--- src/rtl/step_pulse_shaper.sv ---
`default_nettype none
// +--------------------------------------------------------------------------+
// | step_pulse_shaper: turns DDA step strobes into timing-legal STEP/DIR pins |
// | Rev 1.0                                                                  |
// +--------------------------------------------------------------------------+
module step_pulse_shaper #(
  parameter int PULSE_HIGH = 16,
  parameter int PULSE_LOW  = 16,
  parameter int DIR_SETUP  = 8,
  parameter int DIR_HOLD   = 8,
  parameter int FIFO_BITS  = 3
) (
  input  logic                 CLK,
  input  logic                 resetn,
  input  logic                 step_req,
  input  logic                 dir_req,
  input  logic                 enable,
  input  logic                 clear_overflow,
  output logic                 step_out,
  output logic                 dir_out,
  output logic                 busy,
  output logic [FIFO_BITS:0]   pending,
  output logic                 overflow,
  output logic signed [31:0]   position
);

  localparam int c_LOW_T  = (PULSE_LOW > DIR_HOLD) ? PULSE_LOW : DIR_HOLD;
  localparam int c_MAX_A  = (PULSE_HIGH > c_LOW_T) ? PULSE_HIGH : c_LOW_T;
  localparam int c_MAX    = (c_MAX_A > DIR_SETUP) ? c_MAX_A : DIR_SETUP;
  localparam int c_CW     = $clog2(c_MAX) + 1;
  localparam int c_DEPTH  = 1 << FIFO_BITS;

  typedef enum logic [1:0] {
    S_IDLE  = 2'd0,
    S_SETUP = 2'd1,
    S_HIGH  = 2'd2,
    S_LOW   = 2'd3
  } state_t;

  state_t                r_state;
  logic [c_CW-1:0]       r_cnt;
  logic [c_DEPTH-1:0]    r_mem;
  logic [FIFO_BITS-1:0]  r_wr;
  logic [FIFO_BITS-1:0]  r_rd;
  logic [FIFO_BITS:0]    r_count;
  logic                  r_step;
  logic                  r_dir;
  logic                  r_busy;
  logic                  r_overflow;
  logic signed [31:0]    r_position;

  logic                  w_full;
  logic                  w_decide;
  logic                  w_pop;
  logic                  w_push;
  logic                  w_drop;
  logic                  w_head;
  logic [FIFO_BITS:0]    w_count_nxt;
  logic signed [31:0]    w_delta;

  // IDLE and the final LOW cycle share the pop decision so back-to-back steps lose no cycle.
  assign w_full      = (r_count == (FIFO_BITS+1)'(c_DEPTH));
  assign w_decide    = (r_state == S_IDLE) || ((r_state == S_LOW) && (r_cnt == '0));
  assign w_pop       = w_decide && enable && (r_count != '0);
  assign w_push      = step_req && (!w_full || w_pop);
  assign w_drop      = step_req && w_full && !w_pop;
  assign w_head      = r_mem[r_rd];
  assign w_count_nxt = r_count + (FIFO_BITS+1)'(w_push) - (FIFO_BITS+1)'(w_pop);
  assign w_delta     = r_dir ? 32'sd1 : -32'sd1;

  always_ff @(posedge CLK or negedge resetn) begin
    if (!resetn) begin
      r_mem      <= '0;
      r_wr       <= '0;
      r_rd       <= '0;
      r_count    <= '0;
      r_overflow <= 1'b0;
      r_busy     <= 1'b0;
    end else begin
      if (w_push) begin
        r_mem[r_wr] <= dir_req;
        r_wr        <= r_wr + 1'b1;
      end
      if (w_pop) begin
        r_rd <= r_rd + 1'b1;
      end
      r_count <= w_count_nxt;
      if (clear_overflow) begin
        r_overflow <= 1'b0;
      end else if (w_drop) begin
        r_overflow <= 1'b1;
      end
      r_busy <= !(w_decide && !w_pop) || (w_count_nxt != '0);
    end
  end

  always_ff @(posedge CLK or negedge resetn) begin
    if (!resetn) begin
      r_state    <= S_IDLE;
      r_cnt      <= '0;
      r_step     <= 1'b0;
      r_dir      <= 1'b0;
      r_position <= '0;
    end else if (w_pop) begin
      if (w_head == r_dir) begin
        r_step     <= 1'b1;
        r_position <= r_position + w_delta;
        r_cnt      <= c_CW'(PULSE_HIGH - 1);
        r_state    <= S_HIGH;
      end else begin
        r_dir   <= w_head;
        r_cnt   <= c_CW'(DIR_SETUP - 1);
        r_state <= S_SETUP;
      end
    end else begin
      case (r_state)
        S_SETUP: begin
          if (r_cnt == '0) begin
            r_step     <= 1'b1;
            r_position <= r_position + w_delta;
            r_cnt      <= c_CW'(PULSE_HIGH - 1);
            r_state    <= S_HIGH;
          end else begin
            r_cnt <= r_cnt - 1'b1;
          end
        end
        S_HIGH: begin
          if (r_cnt == '0) begin
            r_step  <= 1'b0;
            r_cnt   <= c_CW'(c_LOW_T - 1);
            r_state <= S_LOW;
          end else begin
            r_cnt <= r_cnt - 1'b1;
          end
        end
        S_LOW: begin
          if (r_cnt == '0) begin
            r_state <= S_IDLE;
          end else begin
            r_cnt <= r_cnt - 1'b1;
          end
        end
        default: r_state <= S_IDLE;
      endcase
    end
  end

  assign step_out = r_step;
  assign dir_out  = r_dir;
  assign busy     = r_busy;
  assign pending  = r_count;
  assign overflow = r_overflow;
  assign position = r_position;

endmodule
`default_nettype wire
--- config.mk ---
export PLATFORM = ihp-sg13g2
export DESIGN_NAME = step_pulse_shaper
export DESIGN_NICKNAME = d
export VERILOG_FILES = /design/src/rtl/step_pulse_shaper.sv
export SDC_FILE = /design/constraint.sdc
export NUM_CORES = 1
export LEC_CHECK = 0
export BUFFER_PORTS_ARGS = -buffer_cell sg13g2_buf_2
export CAP_MARGIN = 40
export CORE_AREA = 20 20 173 176
export CTS_CLUSTER_DIAMETER = 40
export DETAILED_ROUTE_END_ITERATION = 10
export DIE_AREA = 0 0 193 196
export PLACE_DENSITY_LB_ADDON = 0.08
export SLEW_MARGIN = 20
export SYNTH_ARGS = -nofsm -noshare
export SYNTH_HDL_FRONTEND = slang
export SYNTH_SLANG_ARGS = --single-unit
export TNS_END_PERCENT = 50
--- constraint.sdc ---
create_clock -name CLK -period 1.4 [get_ports CLK]
set_input_delay 0.28 -clock CLK [delete_from_list [all_inputs] [get_ports CLK]]
set_output_delay 0.28 -clock CLK [all_outputs]
set_load 0.01 [all_outputs]
==> impl_metrics.csv, run 1 <==
group,metric,value,unit
floorplan,tap_cells,0,
synthesis,synth-seq-cells,61,
detailed_routing,wirelength,15700,µm
critical_path,slowest_stage,"or4_1",
global_routing,track_usage,0.0572,
synthesis,yosysSeqAreaShare,0.431,
power_and_ir_drop,ir_drop,0.0123,V
cts,clkLatencyLatePin,0.29,ns
synthesis,postSynthAreaPerCell,15.7,µm²
cts,cts_made_buffers,17,
power_and_ir_drop,p_sw,0.00217,W
sta,clock_skew,0.00372,ns
synthesis,yosysMostFrequentCell,"dfrbpq_1",
final_layout,diodes,0,
sta,fmax,0.682,GHz
global_routing,grt_max_degree,17,
floorplan,start_util,0.300,
synthesis,syn_nets,447,
floorplan,fp.coreArea,0.0231,mm²
critical_path,path_class,"reg -> reg",
run,maxCapViolCount,0,
cts,path_clk_slew,0.03,ns
floorplan,die_w,193,µm
synthesis,synth_cell_types,34,
detailed_routing,ant_nets,0,
cts,cts.hold.buffers_added,0,
cts,h-tree-depth,4,
synthesis,synth_top_area_share,0.431,
power_and_ir_drop,p_comb_frac,0.297,
critical_path,crit_path_start_kind,"register",
sta,tightest_slew,0.229,ns
final_layout,drive_above_1_share,0.245,
final_layout,syn2layout_area_growth,33.5,%
detailed_routing,drc_errors,0,
cts,clk_path_buf_depth,2,
sta,period_share,1.05,
synthesis,synth_area_leaders,"dfrbpq_1 43%, xnor2_1 5.0%, xor2_1 4.2%",
critical_path,critPathMaxFanout,6,
place,hpwl,11800,µm
final_layout,fill_cells,1484,
place,gp_congestion,0.481,
sta,drv_fanout,1,
power_and_ir_drop,finalPower,0.00810,W
detailed_routing,wl_per_cell,25.4,µm
sta,rsz0062_at_grt,"true",
synthesis,synthCells,441,
detailed_routing,drt-vias-per-instance,5.77,
detailed_routing,dr.pass1.iters,4,
global_routing,grt_pass1_vias,3754,
status,status,"complete, but fails checks",
power_and_ir_drop,swShare,0.268,
place,placedCellCount,578,
cts,cts.sinks,61,
floorplan,rows,40,
final_layout,multiInputGateArea,0.00367,mm²
floorplan,ios,46,
cts,tritoncts,"built",
power_and_ir_drop,p_seq_frac,0.409,
power_and_ir_drop,cellPowerDensity,876,mW/mm²
synthesis,synthesis.area,0.00693,mm²
global_routing,grt_pass1_wl,24500,µm
final_layout,regArea,0.00300,mm²
power_and_ir_drop,pwr-share-clk,0.295,
critical_path,worst_path_largest_cell_delay,0.25,ns
global_routing,grt_remaining_overflow,0,
floorplan,fp.dieH,196,µm
critical_path,worstPathRequired,1.57,ns
sta,slew_headroom,0.909,
detailed_routing,drt_iter0_markers,145,
sta,fin_ws,-0.0661,ns
critical_path,timing.critical_path.to_type,"register",
final_layout,nNetsFinal,622,
worst_hold_path,worstHoldPathType,"in -> reg",
power_and_ir_drop,p_leak,914,nW
detailed_routing,detailroute.via_count,3562,
power_and_ir_drop,intPower,0.00593,W
synthesis,yosysTopAreaCell,"dfrbpq_1",
sta,min_period,1.47,ns
sta,slew_violations,0,
sta,finalSetupViolations,20,
synthesis,synthTopCellsByCount,"61 x dfrbpq_1, 32 x nor2_1, 31 x o21ai_1",
floorplan,die-area,0.0378,mm²
sta,hold_viol,0,
synthesis,ys.flop_type,"dfrbpq_1",
cts,cts-root-buf,"buf_8",
critical_path,cp_common_cell,"or4_1",
critical_path,cp_cell_sequence,"or4_1, or4_1, a21oi_2, a21o_2, and4_1, a22oi_1, xnor2_1",
place,port_buffers,45,
final_layout,fin_util,0.401,
status,failed_checks,"max-fanout violations, negative setup slack",
global_routing,antenna_found_initial,0,
final_layout,instances_no_fill,617,
critical_path,crit_arrival,1.64,ns
synthesis,synth_warnings,1,
-- area by class of cell --
type,count,area share
clock buffer,17,0.0810
clock inverter,3,0.00177
inverter,17,0.0100
multi-input combinational,320,0.396
sequential,61,0.324
timing repair buffer,199,0.186
-- sequential cells by signal, indices dropped and copies added, names as in the netlist --
| name | flops |
|---|---|
| position | 32 |
| r_mem | 8 |
| r_cnt | 5 |
| pending | 4 |
| r_rd | 3 |
| r_wr | 3 |
| r_state | 2 |
| busy | 1 |
| dir_out | 1 |
| overflow | 1 |
| step_out | 1 |
-- placed cells by master, fill, tap and decap left out, types with 6 or more instances in the layout --
master	n
mux2_1	14
inv_1	20
buf_16	16
buf_2	66
xnor2_1	24
buf_1	121
nor3_1	10
a21oi_2	16
and3_1	6
nor4_2	6
a22oi_1	6
o21ai_1	31
buf_8	9
nor2_1	22
xor2_1	20
dfrbpq_1	54
dfrbpq_2	7
and2_1	14
or4_1	9
a21oi_1	12
nor2_2	12
nor3_2	7
nand4_1	18
nand3_1	26
nand2b_1	6
nand2_1	25
or2_1	10
-- per-layer routing --
| layer | wire [µm] | up-vias | GRT usage | part of all wire |
|---|---|---|---|---|
| Metal4 | 258 | 0 | 0 | 0.016 |
| Metal3 | 7050 | 55 | 0.0964 | 0.45 |
| Metal5 | 0 | - | 0 | 0 |
| Metal2 | 8350 | 1574 | 0.136 | 0.53 |
| Metal1 | - | 1933 | - | - |
-- power groups by stage --
| stage | logic [W] | registers [W] | clock network, W |
|---|---|---|---|
| 2_1_floorplan | 0.00151 | 0.00326 | 0 |
| 3_3_place_gp | 0.00223 | 0.00331 | 0 |
| 3_5_place_dp | 0.00224 | 0.00331 | 0 |
| 4_1_cts | 0.00234 | 0.00331 | 0.00244 |
| 5_1_grt | 0.00268 | 0.00337 | 0.00251 |
| 6_report | 0.00240 | 0.00331 | 0.00239 |
-- final timing paths --
kind | end | slack (ns) | from | cells after the start
worst max-delay path | position[27]$_DFFE_PN0P_ | -0.07 | r_cnt[0]$_DFFE_PN0P_ | 7
worst min-delay path | overflow$_DFFE_PN0P_ | 0.1 | clear_overflow | 2
worst max register to register | position[27]$_DFFE_PN0P_ | -0.07 | r_cnt[0]$_DFFE_PN0P_ | 7
worst min register to register | position[31]$_DFFE_PN0P_ | 0.28 | position[31]$_DFFE_PN0P_ | 1
max in group asynchronous | r_mem[0]$_DFFE_PN0P_ | 0.74 | resetn | 3
min in group asynchronous | position[14]$_DFFE_PN0P_ | 0.29 | resetn | 1
-- critical path, delay by kind of cell, from the launching register on --
family	cells	cell delay [ns]
and+or+nand+nor	3	0.64
AOI/OAI and AO/OA	3	0.42
DFF	1	0.17
xor gates and xnor gates	1	0.10
-- kinds of logic (layout without fill, tap and decap cells) --
logic type | Yosys count | in the layout | synth area share
buffers and inverters | 60 | 236 | 0.0726
multiplexers | 16 | 16 | 0.0477
XOR/XNOR | 44 | 44 | 0.0922
AO/OA/AOI/OAI | 72 | 72 | 0.102
AND/OR/NAND/NOR | 188 | 188 | 0.254
flip-flops | 61 | 61 | 0.431
-- metrics by stage --
stage               cell area, µm²  setup TNS [ns]  hold WS, ns  setup slack [ns]
floorplan                     6930         -0.0285        0.281           -0.0220
global placement              7990           -3.31        0.286            -0.185
detailed placement            7990           -3.22        0.287            -0.197
CTS                           9020          -0.415       0.0826           -0.0423
global route                  9250           -4.49       0.0806            -0.170
finish                        9250          -0.419       0.0991           -0.0661
-- what timing repair did --
item	in CTS	in global routing
setup buffers	15	5
hold endpoints to repair	0	0
endpoints found under the setup margin	33	43
pin swaps	29	38
resized for setup	30	39
(Power assumes the default switching activity.)
==> run 2: changes to the inputs <==
- REMOVE_ABC_BUFFERS: unset -> 1
- clock period: 1.4 -> 1.6 ns (I/O delays scaled with it)
==> run 2 against run 1 <==
Net effect:
- the flow finishes with violations (max-fanout violations)
- via count down 5.0%
- non-clock buffer count down 66
- global-route usage down 0.42 points
- sequential share of layout area up 3.0 points
- worst hold slack better by 0.034 ns
- maximum frequency down 6.7%
- routed wire length down 7.0%
- power down 16%
- register-to-register slack better by 0.09 ns
- combinational power down 26%
- sequential cell count unchanged
- clock power down 13%
- critical endpoint unchanged
- largest cell class unchanged
==> impl_metrics.csv, run 2 (synthesized netlist as in run 1, its figures left out) <==
group,metric,value,unit
status,status,"complete, but fails checks",
status,failed_checks,"max-fanout violations",
critical_path,cp.depth,7,
place,placed_area,0.00745,mm²
critical_path,path_buf_inv,0,
global_routing,grt_remaining_overflow,0,
sta,fmax,0.636,GHz
final_layout,final_cell_mix,"66 x buf_1, 62 x buf_2, 51 x dfrbpq_1, 31 x o21ai_1, 29 x nor2_1",
power_and_ir_drop,cellPowerDensity,800,mW/mm²
critical_path,cp_top_family,"simple AND/OR/NAND/NOR gates",
global_routing,grt_pass1_vias,3471,
global_routing,antenna_found_initial,0,
sta,slew_headroom,0.880,
worst_hold_path,worstHoldPathType,"in -> reg",
detailed_routing,ant_nets,0,
cts,h-tree-depth,4,
critical_path,crit_arrival,1.74,ns
final_layout,layout_commonest_cell,"buf_1",
place,gp_congestion,0.483,
cts,path_clk_slew,0.03,ns
floorplan,die_w,193,µm
sta,hold_viol,0,
final_layout,postLayoutCellArea,0.00849,mm²
final_layout,nNetsFinal,556,
final_layout,fin_util,0.368,
floorplan,rows,40,
power_and_ir_drop,ir_drop,0.00862,V
cts,clkLatencyLatePin,0.30,ns
run,maxCapViolCount,0,
place,port_buffers,45,
critical_path,r2r_cells,7,
sta,tightest_slew,0.301,ns
critical_path,worst_path_largest_cell_delay,0.26,ns
final_layout,fill_cells,1509,
final_layout,largest_reg_flops,32,
cts,cts.sinks,61,
sta,min_period,1.57,ns
critical_path,worstPathRequired,1.77,ns
floorplan,fp.coreArea,0.0231,mm²
floorplan,start_util,0.300,
cts,cts_made_buffers,17,
worst_hold_path,min_path_cells,2,
detailed_routing,drt_iter0_markers,125,
sta,slew_violations,0,
global_routing,grt_pass1_wl,22700,µm
detailed_routing,metal2_length,7820,µm
detailed_routing,drc_errors,0,
detailed_routing,metal4_length,179,µm
final_layout,syn2layout_area_growth,22.6,%
critical_path,timing.critical_path.to_type,"register",
critical_path,path_class,"reg -> reg",
critical_path,cp_common_cell,"or4_1",
floorplan,die-area,0.0378,mm²
sta,rsz0062_at_grt,"true",
sta,fin_hold_ws,0.133,ns
critical_path,critPathMaxFanout,6,
floorplan,ios,46,
critical_path,crit_path_start_kind,"register",
cts,clk_path_buf_depth,2,
sta,finalSetupViolations,0,
detailed_routing,detailroute.via_count,3383,
detailed_routing,dr.pass1.iters,5,
sta,period_share,0.982,
sta,clock_skew,0.0142,ns
global_routing,track_usage,0.0529,
detailed_routing,wl_per_cell,26.4,µm
final_layout,drive_above_1_share,0.205,
detailed_routing,wirelength,14600,µm
sta,drv_fanout,1,
cts,cts-root-buf,"buf_8",
global_routing,grt_max_degree,17,
critical_path,slowest_stage,"or4_1",
floorplan,fp.dieH,196,µm
cts,tritoncts,"built",
floorplan,tap_cells,0,
place,hpwl,11100,µm
critical_path,cp_cell_sequence,"or4_1, or4_1, a21oi_2, a21o_2, and4_1, a22oi_1, xnor2_1",
detailed_routing,metal3_length,6550,µm
final_layout,diodes,0,
power_and_ir_drop,p_leak,954,nW
detailed_routing,drt-vias-per-instance,6.14,
[run 2: worst register-to-register path, stage delays in order (launching register included)]
cell	delay (ns)
dfrbpq_2	0.20
or4_1	0.24
or4_1	0.26
a21oi_2	0.16
a21o_2	0.19
and4_1	0.18
a22oi_1	0.11
xnor2_1	0.11
[run 2: repair_timing]
action / in CTS / in global routing
hold endpoints to repair: 0 / 0
setup buffers: 0 / 24
hold buffers: 0 / 0
pin swaps: 1 / 18
resized for setup: 1 / 29
endpoints found under the setup margin: 4 / 36
[run 2: final timing paths]
check / startpoint / end / slack, ns
worst max-delay path: r_cnt[2]$_DFFE_PN0P_ / position[27]$_DFFE_PN0P_ / 0.03
worst min-delay path: clear_overflow / overflow$_DFFE_PN0P_ / 0.13
worst max register to register: r_cnt[2]$_DFFE_PN0P_ / position[27]$_DFFE_PN0P_ / 0.03
worst min register to register: r_wr[2]$_DFFE_PN0P_ / r_wr[2]$_DFFE_PN0P_ / 0.29
max in group asynchronous: resetn / position[27]$_DFFE_PN0P_ / 0.94
min in group asynchronous: resetn / r_rd[0]$_DFFE_PN0P_ / 0.27
[run 2: metal layers]
layer / vias up / share of wire / global-route usage
Metal5: - / 0 / 0
Metal2: 1547 / 0.54 / 0.127
Metal3: 45 / 0.45 / 0.0887
Metal1: 1791 / - / -
Metal4: 0 / 0.012 / 0
[run 2: through the flow]
| step | setup TNS [ns] | cells | power [W] | setup WS, ns |
|---|---|---|---|---|
| final | 0 | 551 | 0.00680 | 0.0283 |
| after global routing | -0.537 | 551 | 0.00719 | -0.106 |
| after CTS | -0.00541 | 527 | 0.00678 | -0.00541 |
| after detailed placement | -0.0313 | 507 | 0.00467 | -0.0246 |
| after global placement | -0.0106 | 507 | 0.00468 | -0.00688 |
| after floorplan | -0.155 | 398 | 0.00397 | -0.0468 |
[run 2: cell type report]
class                   instances  area [µm²]  area share
multi-input cells             320        3500       0.412
flip-flops and latches         61        3010       0.354
repair buffers                133        1130       0.133
inverters                      17        92.5      0.0109
clock inverters                 3        16.3     0.00192
clock buffers                  17         749      0.0882
[run 2: power by group]
part	internal (W)	switching, W
Clock	0.00150	0.000566
Sequential	0.00268	0.000273
Combinational	0.000853	0.000930
==> run 3: changes to the inputs <==
- CELL_PAD_IN_SITES_DETAIL_PLACEMENT: unset -> 1
- CELL_PAD_IN_SITES_GLOBAL_PLACEMENT: unset -> 1
==> run 3 against run 2 <==
Net effect:
- the run still ends with max-fanout violations unresolved
- sequential cell count unchanged
- first-iteration DRC count up 12%
- core utilization is 0.15 points lower
- largest power group unchanged
==> impl_metrics.csv, run 3 (synthesized netlist as in run 1, its figures left out) <==
group,metric,value,unit
sta,slew_violations,0,
floorplan,die-area,0.0378,mm²
sta,finalSetupViolations,0,
cts,tritoncts,"built",
detailed_routing,wirelength,16000,µm
detailed_routing,wl_per_cell,29.3,µm
critical_path,cp_cell_sequence,"nand4_1, o21ai_1, nand4_1, buf_8, nor2_2, buf_1, nand3_1, a21oi_1, xor2_1",
power_and_ir_drop,cellPowerDensity,803,mW/mm²
critical_path,crit_path_start,"position[4]$_DFFE_PN0P_",
power_and_ir_drop,ir_drop,0.00936,V
sta,clock_skew,0.00379,ns
floorplan,start_util,0.300,
critical_path,timing.critical_path.to_type,"register",
sta,drv_fanout,1,
critical_path,critPathMaxFanout,6,
worst_hold_path,worstHoldPathType,"in -> reg",
place,port_buffers,45,
sta,rsz0062_at_grt,"true",
final_layout,fill_cells,1640,
status,failed_checks,"max-fanout violations",
critical_path,path_class,"reg -> reg",
cts,cts_made_buffers,17,
cts,cts-root-buf,"buf_8",
cts,clkLatencyLatePin,0.30,ns
critical_path,path_buf_inv,2,
final_layout,drive_above_1_share,0.197,
cts,path_clk_slew,0.03,ns
cts,cts.sinks,61,
detailed_routing,drt_iter0_markers,140,
critical_path,cp_common_cell,"nand4_1",
status,status,"complete, but fails checks",
place,gp_congestion,0.484,
cts,cts.hold.buffers_added,0,
detailed_routing,ant_nets,0,
critical_path,worst_path_largest_cell_delay,0.21,ns
final_layout,final_cell_mix,"65 x buf_1, 59 x buf_2, 53 x dfrbpq_1, 31 x o21ai_1, 30 x nor2_1",
sta,tightest_slew,0.269,ns
critical_path,worstPathRequired,1.78,ns
floorplan,ios,46,
global_routing,antenna_found_initial,0,
global_routing,grt_pass1_wl,24900,µm
final_layout,largest_reg_flops,32,
power_and_ir_drop,p_leak,916,nW
global_routing,track_usage,0.0586,
floorplan,rows,40,
final_layout,diodes,0,
final_layout,syn2layout_area_growth,22.1,%
run,maxCapViolCount,0,
sta,min_period,1.57,ns
global_routing,grt_pass1_vias,3752,
detailed_routing,drc_errors,0,
cts,h-tree-depth,4,
global_routing,grt_max_degree,17,
final_layout,layout_commonest_cell,"buf_1",
power_and_ir_drop,finalPower,0.00680,W
critical_path,cp_top_family,"simple AND/OR/NAND/NOR gates",
floorplan,fp.dieH,196,µm
floorplan,tap_cells,0,
detailed_routing,drt-vias-per-instance,6.24,
final_layout,nNetsFinal,552,
detailed_routing,dr.pass1.iters,4,
global_routing,grt_remaining_overflow,0,
critical_path,crit_arrival,1.75,ns
detailed_routing,detailroute.via_count,3414,
sta,fmax,0.636,GHz
sta,totalNegativeSetupSlack,0,ns
place,hpwl,12200,µm
sta,slew_headroom,0.893,
critical_path,crit_path_start_kind,"register",
sta,period_share,0.983,
floorplan,die_w,193,µm
floorplan,fp.coreArea,0.0231,mm²
cts,clk_path_buf_depth,2,
worst_hold_path,min_from,"clear_overflow",
critical_path,slowest_stage,"nand4_1",
sta,hold_viol,0,
critical_path,reg2reg_from,"position[4]$_DFFE_PN0P_",
## run 3: cell count changes in the layout (fill, tap and decap cells not counted), sizes merged
cell	delta
buf	-4
## run 3: final timing paths
path	endpoint	slack (ns)	cells after the start
worst max register to register	position[21]$_DFFE_PN0P_	0.03	9
worst min register to register	overflow$_DFFE_PN0P_	0.29	2
worst max-delay path	position[21]$_DFFE_PN0P_	0.03	9
worst min-delay path	overflow$_DFFE_PN0P_	0.13	2
max in group asynchronous	position[5]$_DFFE_PN0P_	0.90	3
min in group asynchronous	r_state[0]$_DFFE_PN0P_	0.29	1
## run 3: final cells by class
type	instances	area (µm²)	area share
multi-input cells	320	3500	0.414
flip-flops and latches	61	3000	0.355
repair buffers	129	1100	0.130
clock buffers	17	749	0.0886
inverters	17	92.5	0.0109
clock inverters	3	16.3	0.00193
## run 3: layer usage
metal | track usage | wire length [µm] | vias to the layer above | part of all wire
Metal1 | - | - | 1788 | -
Metal2 | 0.142 | 8700 | 1583 | 0.54
Metal3 | 0.0966 | 7170 | 41 | 0.45
Metal4 | 0.000232 | 142 | 2 | 0.0089
Metal5 | 0 | 18 | - | 0.0011
## run 3: what timing repair did
| item | CTS | global route |
|---|---|---|
| setup endpoints to repair | 5 | 31 |
| pin swaps | 1 | 18 |
| gates resized for setup | 2 | 26 |
| setup buffers | 1 | 12 |
## run 3: metrics by stage
stage	instances	cell area [µm²]	hold slack [ns]	setup slack, ns	util
floorplan	398	6520	0.281	-0.0468	-
global placement	514	7500	0.287	0.00799	0.325
detailed placement	514	7500	0.293	-0.00391	0.325
CTS	535	8280	0.121	-0.00455	0.359
global route	547	8460	0.112	-0.0877	0.367
finish	547	8460	0.133	0.0269	0.367
## run 3: power by group
| part | internal (W) | total, W | switching, W |
|---|---|---|---|
| sequential | 0.00267 | 0.00296 | 0.000289 |
| clock | 0.00150 | 0.00208 | 0.000583 |
| combinational | 0.000819 | 0.00176 | 0.000936 |
